--- src/rtl/stub_link_framer_pkg.sv ---
// Shared definitions for the stub link framer: word-type codes, field layout,
// FSM states and word builders.
package stub_link_framer_pkg;

    localparam int LINK_W   = 64;
    localparam int STUB_W   = 54;
    localparam int BX_W     = 3;
    localparam int TYPE_LSB = 62;
    localparam int BX_LSB   = 56;

    localparam logic [1:0] TYPE_HDR = 2'b10;
    localparam logic [1:0] TYPE_DAT = 2'b01;
    localparam logic [1:0] TYPE_TRL = 2'b11;

    typedef enum logic [1:0] {
        IDLE,
        HDR,
        DATA,
        TRL
    } state_t;

    function automatic logic [LINK_W-1:0] make_hdr(input logic [BX_W-1:0] bx);
        logic [LINK_W-1:0] w;
        w = '0;
        w[TYPE_LSB +: 2] = TYPE_HDR;
        w[BX_LSB +: BX_W] = bx;
        return w;
    endfunction

    function automatic logic [LINK_W-1:0] make_dat(input logic [STUB_W-1:0] stub);
        logic [LINK_W-1:0] w;
        w = '0;
        w[TYPE_LSB +: 2] = TYPE_DAT;
        w[STUB_W-1:0] = stub;
        return w;
    endfunction

endpackage

--- src/rtl/stub_link_framer_sync_fifo.sv ---
// First-word-fall-through FIFO: the head word is visible on rd_data whenever
// empty is low. Flush discards the whole content in one cycle.
module stub_link_framer_sync_fifo #(
    parameter int WIDTH = 54,
    parameter int DEPTH = 16
) (
    input  logic             clk,
    input  logic             reset,
    input  logic             flush,
    input  logic             wr_en,
    input  logic [WIDTH-1:0] wr_data,
    input  logic             rd_en,
    output logic [WIDTH-1:0] rd_data,
    output logic             full,
    output logic             empty
);
    localparam int AW = $clog2(DEPTH);

    logic [WIDTH-1:0] mem [DEPTH];
    logic [AW:0]      wr_ptr_reg;
    logic [AW:0]      rd_ptr_reg;
    logic             push;
    logic             pop;

    // Pointers carry one extra wrap bit to tell full from empty.
    assign full    = (wr_ptr_reg[AW] != rd_ptr_reg[AW]) &&
                     (wr_ptr_reg[AW-1:0] == rd_ptr_reg[AW-1:0]);
    assign empty   = (wr_ptr_reg == rd_ptr_reg);
    assign push    = wr_en && !full && !flush;
    assign pop     = rd_en && !empty && !flush;
    assign rd_data = mem[rd_ptr_reg[AW-1:0]];

    always_ff @(posedge clk) begin
        if (push) begin
            mem[wr_ptr_reg[AW-1:0]] <= wr_data;
        end
    end

    always_ff @(posedge clk or negedge reset) begin
        if (!reset) begin
            wr_ptr_reg <= '0;
            rd_ptr_reg <= '0;
        end else if (flush) begin
            wr_ptr_reg <= '0;
            rd_ptr_reg <= '0;
        end else begin
            if (push) begin
                wr_ptr_reg <= wr_ptr_reg + (AW+1)'(1);
            end
            if (pop) begin
                rd_ptr_reg <= rd_ptr_reg + (AW+1)'(1);
            end
        end
    end

endmodule

--- src/rtl/stub_link_framer.sv ---
// Frames the merged stub stream of each bunch crossing as header, data words
// and trailer onto a registered 64-bit valid/ready link.
module stub_link_framer
    import stub_link_framer_pkg::*;
#(
    parameter int DEPTH     = 16,
    parameter int SETUP_CYC = 3,
    parameter int CNT_W     = 10
) (
    input  logic              clk,
    input  logic              reset,
    input  logic              start_evt,
    input  logic [BX_W-1:0]   BX,
    input  logic [STUB_W-1:0] mem_dat_stream,
    input  logic              valid,
    input  logic              none,
    output logic [LINK_W-1:0] link_data,
    output logic              link_valid,
    input  logic              link_ready,
    output logic              overflow,
    output logic              busy
);
    localparam int SETUP_W = (SETUP_CYC < 1) ? 1 : $clog2(SETUP_CYC + 1);

    state_t              state_reg, state_next;
    logic [BX_W-1:0]     bx_reg, bx_next;
    logic [BX_W-1:0]     pend_bx_reg, pend_bx_next;
    logic                pend_reg, pend_next;
    logic                close_reg, close_next;
    logic [CNT_W-1:0]    count_reg, count_next;
    logic                ovf_reg, ovf_next;
    logic                trunc_reg, trunc_next;
    logic                overflow_reg, overflow_next;
    logic [SETUP_W-1:0]  setup_cnt_reg, setup_next;
    logic                link_valid_reg, link_valid_next;
    logic [LINK_W-1:0]   link_data_reg, link_data_next;

    logic [STUB_W-1:0]   fifo_rd_data;
    logic                fifo_full;
    logic                fifo_empty;
    logic                fifo_push;
    logic                fifo_pop;
    logic                fifo_flush;

    logic                slot_free;
    logic                handshake;
    logic                wr_window;
    logic                bypass;
    logic                new_evt;
    logic [BX_W-1:0]     new_bx;
    logic [CNT_W-1:0]    count_inc;
    logic [LINK_W-1:0]   trl_word;

    stub_link_framer_sync_fifo #(
        .WIDTH (STUB_W),
        .DEPTH (DEPTH)
    ) u_fifo (
        .clk     (clk),
        .reset   (reset),
        .flush   (fifo_flush),
        .wr_en   (fifo_push),
        .wr_data (mem_dat_stream),
        .rd_en   (fifo_pop),
        .rd_data (fifo_rd_data),
        .full    (fifo_full),
        .empty   (fifo_empty)
    );

    // The output register may be reloaded when empty or being consumed.
    assign slot_free = !link_valid_reg || link_ready;
    assign handshake = link_valid_reg && link_ready;
    assign wr_window = ((state_reg == HDR) || (state_reg == DATA)) && !close_reg && !start_evt;
    assign count_inc = (&count_reg) ? count_reg : count_reg + CNT_W'(1);

    always_comb begin
        trl_word = '0;
        trl_word[TYPE_LSB +: 2]   = TYPE_TRL;
        trl_word[BX_LSB +: BX_W]  = bx_reg;
        trl_word[CNT_W+1]         = trunc_reg;
        trl_word[CNT_W]           = ovf_reg;
        trl_word[CNT_W-1:0]       = count_reg;
    end

    always_comb begin
        state_next      = state_reg;
        bx_next         = bx_reg;
        pend_bx_next    = pend_bx_reg;
        pend_next       = pend_reg;
        close_next      = close_reg;
        count_next      = count_reg;
        ovf_next        = ovf_reg;
        trunc_next      = trunc_reg;
        overflow_next   = overflow_reg;
        setup_next      = (setup_cnt_reg != '0) ? setup_cnt_reg - SETUP_W'(1) : setup_cnt_reg;
        link_valid_next = link_valid_reg;
        link_data_next  = link_data_reg;
        fifo_push       = 1'b0;
        fifo_pop        = 1'b0;
        fifo_flush      = 1'b0;
        bypass          = 1'b0;
        new_evt         = 1'b0;
        new_bx          = BX;

        if (start_evt) begin
            setup_next = SETUP_W'(SETUP_CYC);
        end

        // A new event arriving before the old one closed truncates it; the
        // trailer is sent once the output register is free.
        if (start_evt && ((state_reg == HDR) || (state_reg == DATA))) begin
            trunc_next   = 1'b1;
            close_next   = 1'b1;
            pend_next    = 1'b1;
            pend_bx_next = BX;
            fifo_flush   = 1'b1;
        end

        case (state_reg)
            IDLE: begin
                if (start_evt) begin
                    new_evt = 1'b1;
                end
            end
            HDR: begin
                if (handshake) begin
                    link_valid_next = 1'b0;
                    state_next      = DATA;
                end
            end
            DATA: begin
                if (start_evt) begin
                    if (slot_free) begin
                        link_valid_next = 1'b0;
                    end
                end else if (!slot_free) begin
                    link_valid_next = link_valid_reg;
                end else if (close_reg) begin
                    link_valid_next = 1'b1;
                    link_data_next  = trl_word;
                    state_next      = TRL;
                end else if (!fifo_empty) begin
                    link_valid_next = 1'b1;
                    link_data_next  = make_dat(fifo_rd_data);
                    fifo_pop        = 1'b1;
                    count_next      = count_inc;
                end else if (valid) begin
                    // Empty FIFO: forward the incoming word straight to the link.
                    bypass          = 1'b1;
                    link_valid_next = 1'b1;
                    link_data_next  = make_dat(mem_dat_stream);
                    count_next      = count_inc;
                end else if ((setup_cnt_reg == '0) && none) begin
                    link_valid_next = 1'b1;
                    link_data_next  = trl_word;
                    state_next      = TRL;
                end else begin
                    link_valid_next = 1'b0;
                end
            end
            TRL: begin
                if (handshake) begin
                    if (pend_reg || start_evt) begin
                        new_evt = 1'b1;
                        new_bx  = start_evt ? BX : pend_bx_reg;
                    end else begin
                        link_valid_next = 1'b0;
                        state_next      = IDLE;
                    end
                end else if (start_evt) begin
                    pend_next    = 1'b1;
                    pend_bx_next = BX;
                end
            end
            default: begin
                state_next = IDLE;
            end
        endcase

        if (new_evt) begin
            bx_next         = new_bx;
            count_next      = '0;
            ovf_next        = 1'b0;
            trunc_next      = 1'b0;
            close_next      = 1'b0;
            pend_next       = 1'b0;
            link_valid_next = 1'b1;
            link_data_next  = make_hdr(new_bx);
            state_next      = HDR;
        end

        if (wr_window && valid && !bypass) begin
            if (!fifo_full) begin
                fifo_push = 1'b1;
            end else begin
                ovf_next      = 1'b1;
                overflow_next = 1'b1;
            end
        end
    end

    always_ff @(posedge clk or negedge reset) begin
        if (!reset) begin
            state_reg      <= IDLE;
            bx_reg         <= '0;
            pend_bx_reg    <= '0;
            pend_reg       <= 1'b0;
            close_reg      <= 1'b0;
            count_reg      <= '0;
            ovf_reg        <= 1'b0;
            trunc_reg      <= 1'b0;
            overflow_reg   <= 1'b0;
            setup_cnt_reg  <= '0;
            link_valid_reg <= 1'b0;
            link_data_reg  <= '0;
        end else begin
            state_reg      <= state_next;
            bx_reg         <= bx_next;
            pend_bx_reg    <= pend_bx_next;
            pend_reg       <= pend_next;
            close_reg      <= close_next;
            count_reg      <= count_next;
            ovf_reg        <= ovf_next;
            trunc_reg      <= trunc_next;
            overflow_reg   <= overflow_next;
            setup_cnt_reg  <= setup_next;
            link_valid_reg <= link_valid_next;
            link_data_reg  <= link_data_next;
        end
    end

    assign link_data  = link_data_reg;
    assign link_valid = link_valid_reg;
    assign overflow   = overflow_reg;
    assign busy       = (state_reg != IDLE);

endmodule

--- config.mk ---
export PLATFORM = asap7
export DESIGN_NAME = stub_link_framer
export DESIGN_NICKNAME = d
export VERILOG_FILES = /design/src/rtl/stub_link_framer_pkg.sv /design/src/rtl/stub_link_framer_sync_fifo.sv /design/src/rtl/stub_link_framer.sv
export SDC_FILE = /design/constraint.sdc
export NUM_CORES = 1
export LEC_CHECK = 0
export ABC_CLOCK_PERIOD_IN_PS = 480
export BUFFER_PORTS_ARGS = -buffer_cell BUFx4_ASAP7_75t_R
export CORE_UTILIZATION = 54
export CORNER = BC
export DETAILED_ROUTE_END_ITERATION = 10
export PLACE_DENSITY = 0.79
export SETUP_SLACK_MARGIN = 40.0
export SLEW_MARGIN = 10
export SYNTH_ARGS = -nofsm -noshare
export SYNTH_HDL_FRONTEND = slang
export SYNTH_SLANG_ARGS = --single-unit
--- constraint.sdc ---
# times in ps, capacitances in fF
create_clock -name clk -period 480 [get_ports clk]
set_clock_uncertainty 5 [all_clocks]
set_input_delay 72 -clock clk [delete_from_list [all_inputs] [get_ports clk]]
set_output_delay 72 -clock clk [all_outputs]
set_load 5 [all_outputs]
==> summary.md, run 1 <==
| Metric | Value |
|---|---|
| Status | `complete, no violations` |
| Area Overhead vs Synth | `3.26%` |
| Distinct cell type count after synthesis | `50` |
| Remaining global-route overflow | `0` |
| Total Power | `7.70 mW` |
| Final #Nets | `5,030` |
| CP required | `537 ps` |
| Worst-margin pin slew | `295 ps` |
| Total GRT Usage | `11.7%` |
| RSZ-0062 raised after global routing | `false` |
| Critical Path End Type | `flop` |
| Leading cell type in the layout, fill and taps excluded | `NAND2x1` |
| Hold Buf Count CTS | `3` |
| Ys flop type | `DFFHQNx1` |
| Detailed Place HPWL | `8390 um` |
| Drt pass-1 iters | `6` |
| Tmin final | `404 ps` |
| Post-CTS Setup Inserts | `0` |
| Ys async rst share | `9.81%` |
| Final setup violation count | `0` |
| First-pass GRT wire length | `21,000 um` |
| # DRC | `0` |
| Critical path class | `reg -> reg` |
| Share of layout cells above drive strength 1 | `29.1%` |
| P_sw | `2.16 mW` |
| Reg power frac | `47.7%` |
| R2R cell count | `8` |
| Vias in the first global route | `38,600` |
| Clock Power Share | `29.4%` |
| Mean number of vias per cell | `8.27` |
| Clock slew at reported path FFs | `15 ps` |
| Critical R2R Capture | `link_data[35]$_DFFE_PN0P_` |
| Post-Syn Instances | `5,100` |
| Starting Density | `54.4%` |
| Post-DRT Antenna Nets | `0` |
| Worst Hold Class | `in -> async` |
| CP Max Fanout | `114` |
| Clock Root Buffer | `BUFx8` |
| Sinks on Clock Net | `958` |
| Max Cap Violations | `0` |
| Max-slew violation count | `0` |
| Clock latency on the worst-skew pair | `83 ps` |
| Critical path data arrival time | `461 ps` |
| Max reg flops | `864` |
| Die X | `37.1 um` |
| CTS tree | `done` |
| Most frequent cells in the layout | `958 x NAND2x1, 864 x DFFHQNx1, 553 x OA21x2` |
| R2R Path Start | `u_fifo.rd_ptr_reg[0]$_DFFE_PN0P_` |
| Core area | `0.00122 mm2` |
| Tcrit/Tclk final | `84.1%` |
| Number of buffers created by CTS | `49` |
| Largest net degree at the start of global routing | `141` |
| Mapped Avg Cell Area | `0.130 um2` |
| Sequential fraction of the synthesis area | `43.3%` |
| H-Tree Depth | `2` |
| PD cells | `11,200 mW/mm2` |
| Rows | `129` |
| Post-Place Setup Slack | `98.1 ps` |
| Static Leak | `493 nW` |
| Post-Syn Area | `664 um2` |
| Comb pwr share | `22.9%` |
| DR vias | `44,100` |
| Chip Height | `37.1 um` |
| Max-slew headroom | `7.94%` |
| Die Area | `0.00137 mm2` |
| Sw frac | `28.1%` |
| Max VDD drop | `5.76 mV` |
| Antenna cells | `0` |
| PostCTS Resize Cnt | `0` |
| Gp weighted congestion | `0.557` |
| Crit start category | `flop` |
| Seq cells post-synth | `958` |
| Final WL | `13,800 um` |
| Final Hold Vio Count | `0` |
| I/O pin count | `130` |
| Fmax | `2480 MHz` |
| Setup TNS | `0 ps` |
| Flop-to-flop setup slack | `76 ps` |
| IO buf count | `124` |
| Int Pwr | `5.53 mW` |
| Setup ws final | `76.2 ps` |
| Average wire per standard cell | `2.59 um` |
| CTS max path bufs | `3` |
| Yosys warnings | `1` |
| DRT iter0 DRCs | `904` |
| Filler cells | `6,045` |
## power groups by stage
stage | clock network, mW | logic, mW | registers (mW)
floorplan | 0 | 1.54 | 3.74
global placement | 0 | 1.74 | 3.77
detailed placement | 0 | 1.75 | 3.78
CTS | 2.27 | 1.76 | 3.67
global route | 2.35 | 1.83 | 3.68
finish | 2.26 | 1.76 | 3.67
## how the worst max path moves through the flow
stage	startpoint	to	slack, ps	depth (start not counted)
detailed placement	link_ready	link_data[26]$_DFFE_PN0P_	98	8
finish	u_fifo.rd_ptr_reg[0]$_DFFE_PN0P_	link_data[35]$_DFFE_PN0P_	76	8
floorplan	start_evt	u_fifo.mem[14][3]$_DFFE_PP_	202	10
CTS	state_reg[0]$_DFFE_PN0P_	link_data[29]$_DFFE_PN0P_	96	7
global route	state_reg[0]$_DFFE_PN0P_	link_data[29]$_DFFE_PN0P_	75	7
global placement	link_ready	link_data[26]$_DFFE_PN0P_	98	8
## kinds of logic after synthesis
family	Yosys count	synth area share (%)
and+or+nand+nor	1709	22.7
AOI/OAI and AO/OA	1570	25.2
DFF	958	43.3
buffers and inverters	841	8.29
xor gates and xnor gates	20	0.485
other	2	0.0132
## per-stage QoR
stage | utilization, % | cells | hold WS (ps) | instance area [um2]
6_report | 56.2 | 5330 | 7.72 | 686
5_1_grt | 56.2 | 5330 | 2.85 | 686
4_1_cts | 56.2 | 5330 | 1.72 | 686
3_5_place_dp | 54.4 | 5236 | 29.1 | 664
3_3_place_gp | 54.4 | 5236 | 28.8 | 664
2_1_floorplan | - | 5197 | 28.1 | 669
## synthesized netlist by cell type, drive strengths merged (3+ instances only)
cell	count	area (um2)
OR2	11	0.962
OR5	6	0.700
AND5	10	1.34
AO31	3	0.700
DFFASRHQN	94	35.6
AOI211	3	0.525
BUF	523	41.1
NOR2	177	15.5
INV	318	14.0
AND3	126	11.0
OA33	4	0.583
OR4	17	1.74
OR3	168	14.7
OAI21	169	19.7
AND2	222	19.4
AOI21	14	1.63
AO21	422	36.9
AND4	10	1.04
XNOR2	13	2.10
XOR2	7	1.12
AOI22	98	14.3
NAND2	959	84.0
AO221	13	1.90
OA211	239	27.9
AO32	43	5.60
DFFHQN	864	252
OA21	553	56.4
## critical path, stage by stage, from the launching register on
cell	delay, ps
DFFASRHQNx1	51
BUFx6f	29
BUFx6f	42
AND2x2	54
AO21x1	20
AOI22x1	11
AND3x1	20
OR3x1	15
AO32x2	21
## routing by layer
layer  wire, um  vias to the layer above  GRT usage (%)  share of wire (%)
M1            -                    16600              -                  -
M7            0                        -              0                  0
M2         5270                    24700           29.2                 38
M6            1                        0              0             0.0073
M3         6810                     2658           24.3                 49
M5          199                        2           1.48                1.4
M4         1510                      173           1.49                 11
## area by class of cell
cell class | count | area (um2) | share of cell area, %
clock buffers | 80 | 20.1 | 2.93
clock inverters | 11 | 1.47 | 0.215
inverters | 318 | 14.0 | 2.04
multi-input cells | 3299 | 323 | 47.1
flip-flops and latches | 958 | 288 | 41.9
well taps | 323 | 9.42 | 1.37
tie cells | 99 | 4.33 | 0.631
repair buffers | 242 | 26.3 | 3.84
No activity file was read; power rests on OpenSTA's default activity.
==> run 2: changes to the inputs <==
--- a/config.mk
+++ b/config.mk
@@ -5,7 +5,7 @@
 export SDC_FILE = /design/constraint.sdc
 export NUM_CORES = 1
 export LEC_CHECK = 0
-export ABC_CLOCK_PERIOD_IN_PS = 480
+export ABC_CLOCK_PERIOD_IN_PS = 400
 export BUFFER_PORTS_ARGS = -buffer_cell BUFx4_ASAP7_75t_R
 export CORE_UTILIZATION = 54
 export CORNER = BC
==> constraint.sdc (replaced) <==
# times in ps, capacitances in fF
create_clock -name clk -period 400 [get_ports clk]
set_clock_uncertainty 5 [all_clocks]
set_input_delay 60 -clock clk [delete_from_list [all_inputs] [get_ports clk]]
set_output_delay 60 -clock clk [all_outputs]
set_load 5 [all_outputs]
==> summary.md, run 2 (synthesis gave the netlist of run 1 again) <==
| Metric | Value |
|---|---|
| Buf/Inv on CP | `2 (unchanged)` |
| Clock Power Share | `28.7% (was 29.4%)` |
| Max VDD drop | `5.54 mV (was 5.76 mV)` |
| Total GRT Usage | `12.0% (was 11.7%)` |
| Leading cell type in the layout, fill and taps excluded | `NAND2x1 (unchanged)` |
| Clock slew at reported path FFs | `18 ps (was 15 ps)` |
| Static Leak | `501 nW (was 493 nW)` |
| First-pass GRT wire length | `21,600 um (was 21,000 um)` |
| Most frequent cells in the layout | `958 x NAND2x1, 864 x DFFHQNx1, 553 x OA21x2 (unchanged)` |
| Clock Root Buffer | `BUFx8 (unchanged)` |
| H-Tree Depth | `2 (unchanged)` |
| Register Area | `288 um2 (unchanged)` |
| Post-CTS Setup Inserts | `0 (unchanged)` |
| Max-slew violation count | `0 (unchanged)` |
| IO buf count | `124 (unchanged)` |
| Largest net degree at the start of global routing | `83 (was 141)` |
| Post-Place Setup Slack | `69.1 ps (was 98.1 ps)` |
| PD cells | `13,300 mW/mm2 (was 11,200 mW/mm2)` |
| Most used cell, CP | `BUFx6f (unchanged)` |
| Vias in the first global route | `39,200 (was 38,600)` |
| Core area | `0.00122 mm2 (unchanged)` |
| Multi-input logic area | `323 um2 (unchanged)` |
| Slowest stage delay, CP | `50 ps (was 54 ps)` |
| Die Area | `0.00137 mm2 (unchanged)` |
| Rows | `129 (unchanged)` |
| Detailed Place HPWL | `8940 um (was 8390 um)` |
| Critical Path End Type | `flop (unchanged)` |
| Slowest CP cell | `DFFASRHQNx1 (was AND2x2)` |
| CP Max Fanout | `79 (was 114)` |
| I/O pin count | `130 (unchanged)` |
| Clock latency on the worst-skew pair | `82 ps (was 83 ps)` |
| Setup TNS | `0 ps (unchanged)` |
| Sw frac | `28.3% (was 28.1%)` |
| Crit-path cells | `BUFx6f > BUFx6f > AND2x2 > AO21x1 > AOI22x1 > AND3x1 > OR3x1 > AO32x2 (unchanged)` |
| Final WL | `14,200 um (was 13,800 um)` |
| Setup ws final | `38.3 ps (was 76.2 ps)` |
| Chip Height | `37.1 um (unchanged)` |
| Worst-margin pin slew | `221 ps (was 295 ps)` |
| Sinks on Clock Net | `958 (unchanged)` |
| Comb pwr share | `23.4% (was 22.9%)` |
| Remaining global-route overflow | `0 (unchanged)` |
| Share of layout cells above drive strength 1 | `30.1% (was 29.1%)` |
| CP required | `456 ps (was 537 ps)` |
| Final std cells w/o fill | `5,403 (was 5,330)` |
| # DRC | `0 (unchanged)` |
| Final #Nets | `5,106 (was 5,030)` |
| CTS max path bufs | `3 (unchanged)` |
| Number of buffers created by CTS | `49 (unchanged)` |
| Post-DRT Antenna Nets | `0 (unchanged)` |
| Cell family with the largest share of critical-path delay | `simple AND/OR/NAND/NOR gates (unchanged)` |
| DRT iter0 DRCs | `997 (was 904)` |
| Mean number of vias per cell | `8.22 (was 8.27)` |
| Gp weighted congestion | `0.567 (was 0.557)` |
| Antenna cells | `0 (unchanged)` |
| Critical path class | `reg -> reg (unchanged)` |
| Tcrit/Tclk final | `90.4% (was 84.1%)` |
| Area Overhead vs Synth | `4.01% (was 3.26%)` |
| Filler cells | `6,015 (was 6,045)` |
| Max reg flops | `864 (unchanged)` |
| Final Hold Vio Count | `0 (unchanged)` |
| Worst Hold Class | `in -> reg (was in -> async)` |
| Fmax | `2760 MHz (was 2480 MHz)` |
| Crit start category | `flop (unchanged)` |
| Drt pass-1 iters | `4 (was 6)` |
| Tmin final | `362 ps (was 404 ps)` |
| Status | `complete, no violations (unchanged)` |
| Critical path data arrival time | `418 ps (was 461 ps)` |
| CTS tree | `done (unchanged)` |
| Placed Instances | `5,285 (was 5,236)` |
| Die X | `37.1 um (unchanged)` |
| Int Pwr | `6.57 mW (was 5.53 mW)` |
| Average wire per standard cell | `2.63 um (was 2.59 um)` |
| DR vias | `44,400 (was 44,100)` |
| Starting Density | `54.4% (unchanged)` |
| Reg power frac | `47.9% (was 47.7%)` |
| RSZ-0062 raised after global routing | `false (unchanged)` |
| Final setup violation count | `0 (unchanged)` |
| Max Cap Violations | `0 (unchanged)` |
| Max-slew headroom | `31.0% (was 7.94%)` |
| P_sw | `2.59 mW (was 2.16 mW)` |
## run 2: stage by stage
| stage | cell area [um2] | util, % | power [mW] | hold WS, ps |
|---|---|---|---|---|
| final | 691 | 56.6 | 9.17 | 5.19 |
| after global routing | 691 | 56.6 | 9.37 | 0.240 |
| after CTS | 691 | 56.6 | 9.17 | 0.171 |
| after detailed placement | 669 | 54.8 | 6.65 | 29.1 |
| after global placement | 669 | 54.8 | 6.62 | 28.8 |
| after floorplan | 669 | - | 6.33 | 28.1 |
## run 2: layer usage
layer  vias up  track usage, %  routed length (um)
M1       16700               -                   -
M2       24900            30.2                5410
M3        2635            24.6                6930
M4         194            2.08                1610
M5           0            1.46                 226
M6           0               0                   0
M7           -               0                   0
## run 2: what timing repair did
action | 4_1_cts | 5_1_grt
hold buffers | 28 | 2
resized for setup | 0 | 0
setup endpoints to repair | 0 | 2
endpoints found under the hold margin | 111 | 2
## run 2: layout make-up
type / instances / share of cell area, %
inverters: 318 / 2.03
clock inverters: 12 / 0.148
repair buffers: 318 / 4.74
flip-flops and latches: 958 / 41.6
multi-input cells: 3299 / 46.7
tie cells: 99 / 0.627
well taps: 323 / 1.36
clock buffers: 76 / 2.77
## run 2: worst paths after layout
path                                                  startpoint                      endpoint  slack (ps)  cells after the start
worst max-delay path            u_fifo.rd_ptr_reg[0]$_DFFE_PN0P_     link_data[26]$_DFFE_PN0P_          38                      8
worst min-delay path                          mem_dat_stream[34]  u_fifo.mem[10][34]$_DFFE_PP_           5                      2
worst max register to register  u_fifo.rd_ptr_reg[0]$_DFFE_PN0P_     link_data[26]$_DFFE_PN0P_          38                      8
worst min register to register      u_fifo.mem[12][43]$_DFFE_PP_  u_fifo.mem[12][43]$_DFFE_PP_          29                      1
max in group asynchronous                                  reset     link_data[21]$_DFFE_PN0P_         315                      4
min in group asynchronous                                  reset     link_data[41]$_DFFE_PN0P_          11                      3
## run 2: power groups by stage
stage | logic (mW) | clock network (mW) | registers [mW]
floorplan | 1.84 | 0 | 4.49
global placement | 2.11 | 0 | 4.52
detailed placement | 2.12 | 0 | 4.52
CTS | 2.14 | 2.64 | 4.40
global route | 2.23 | 2.73 | 4.41
finish | 2.14 | 2.63 | 4.39
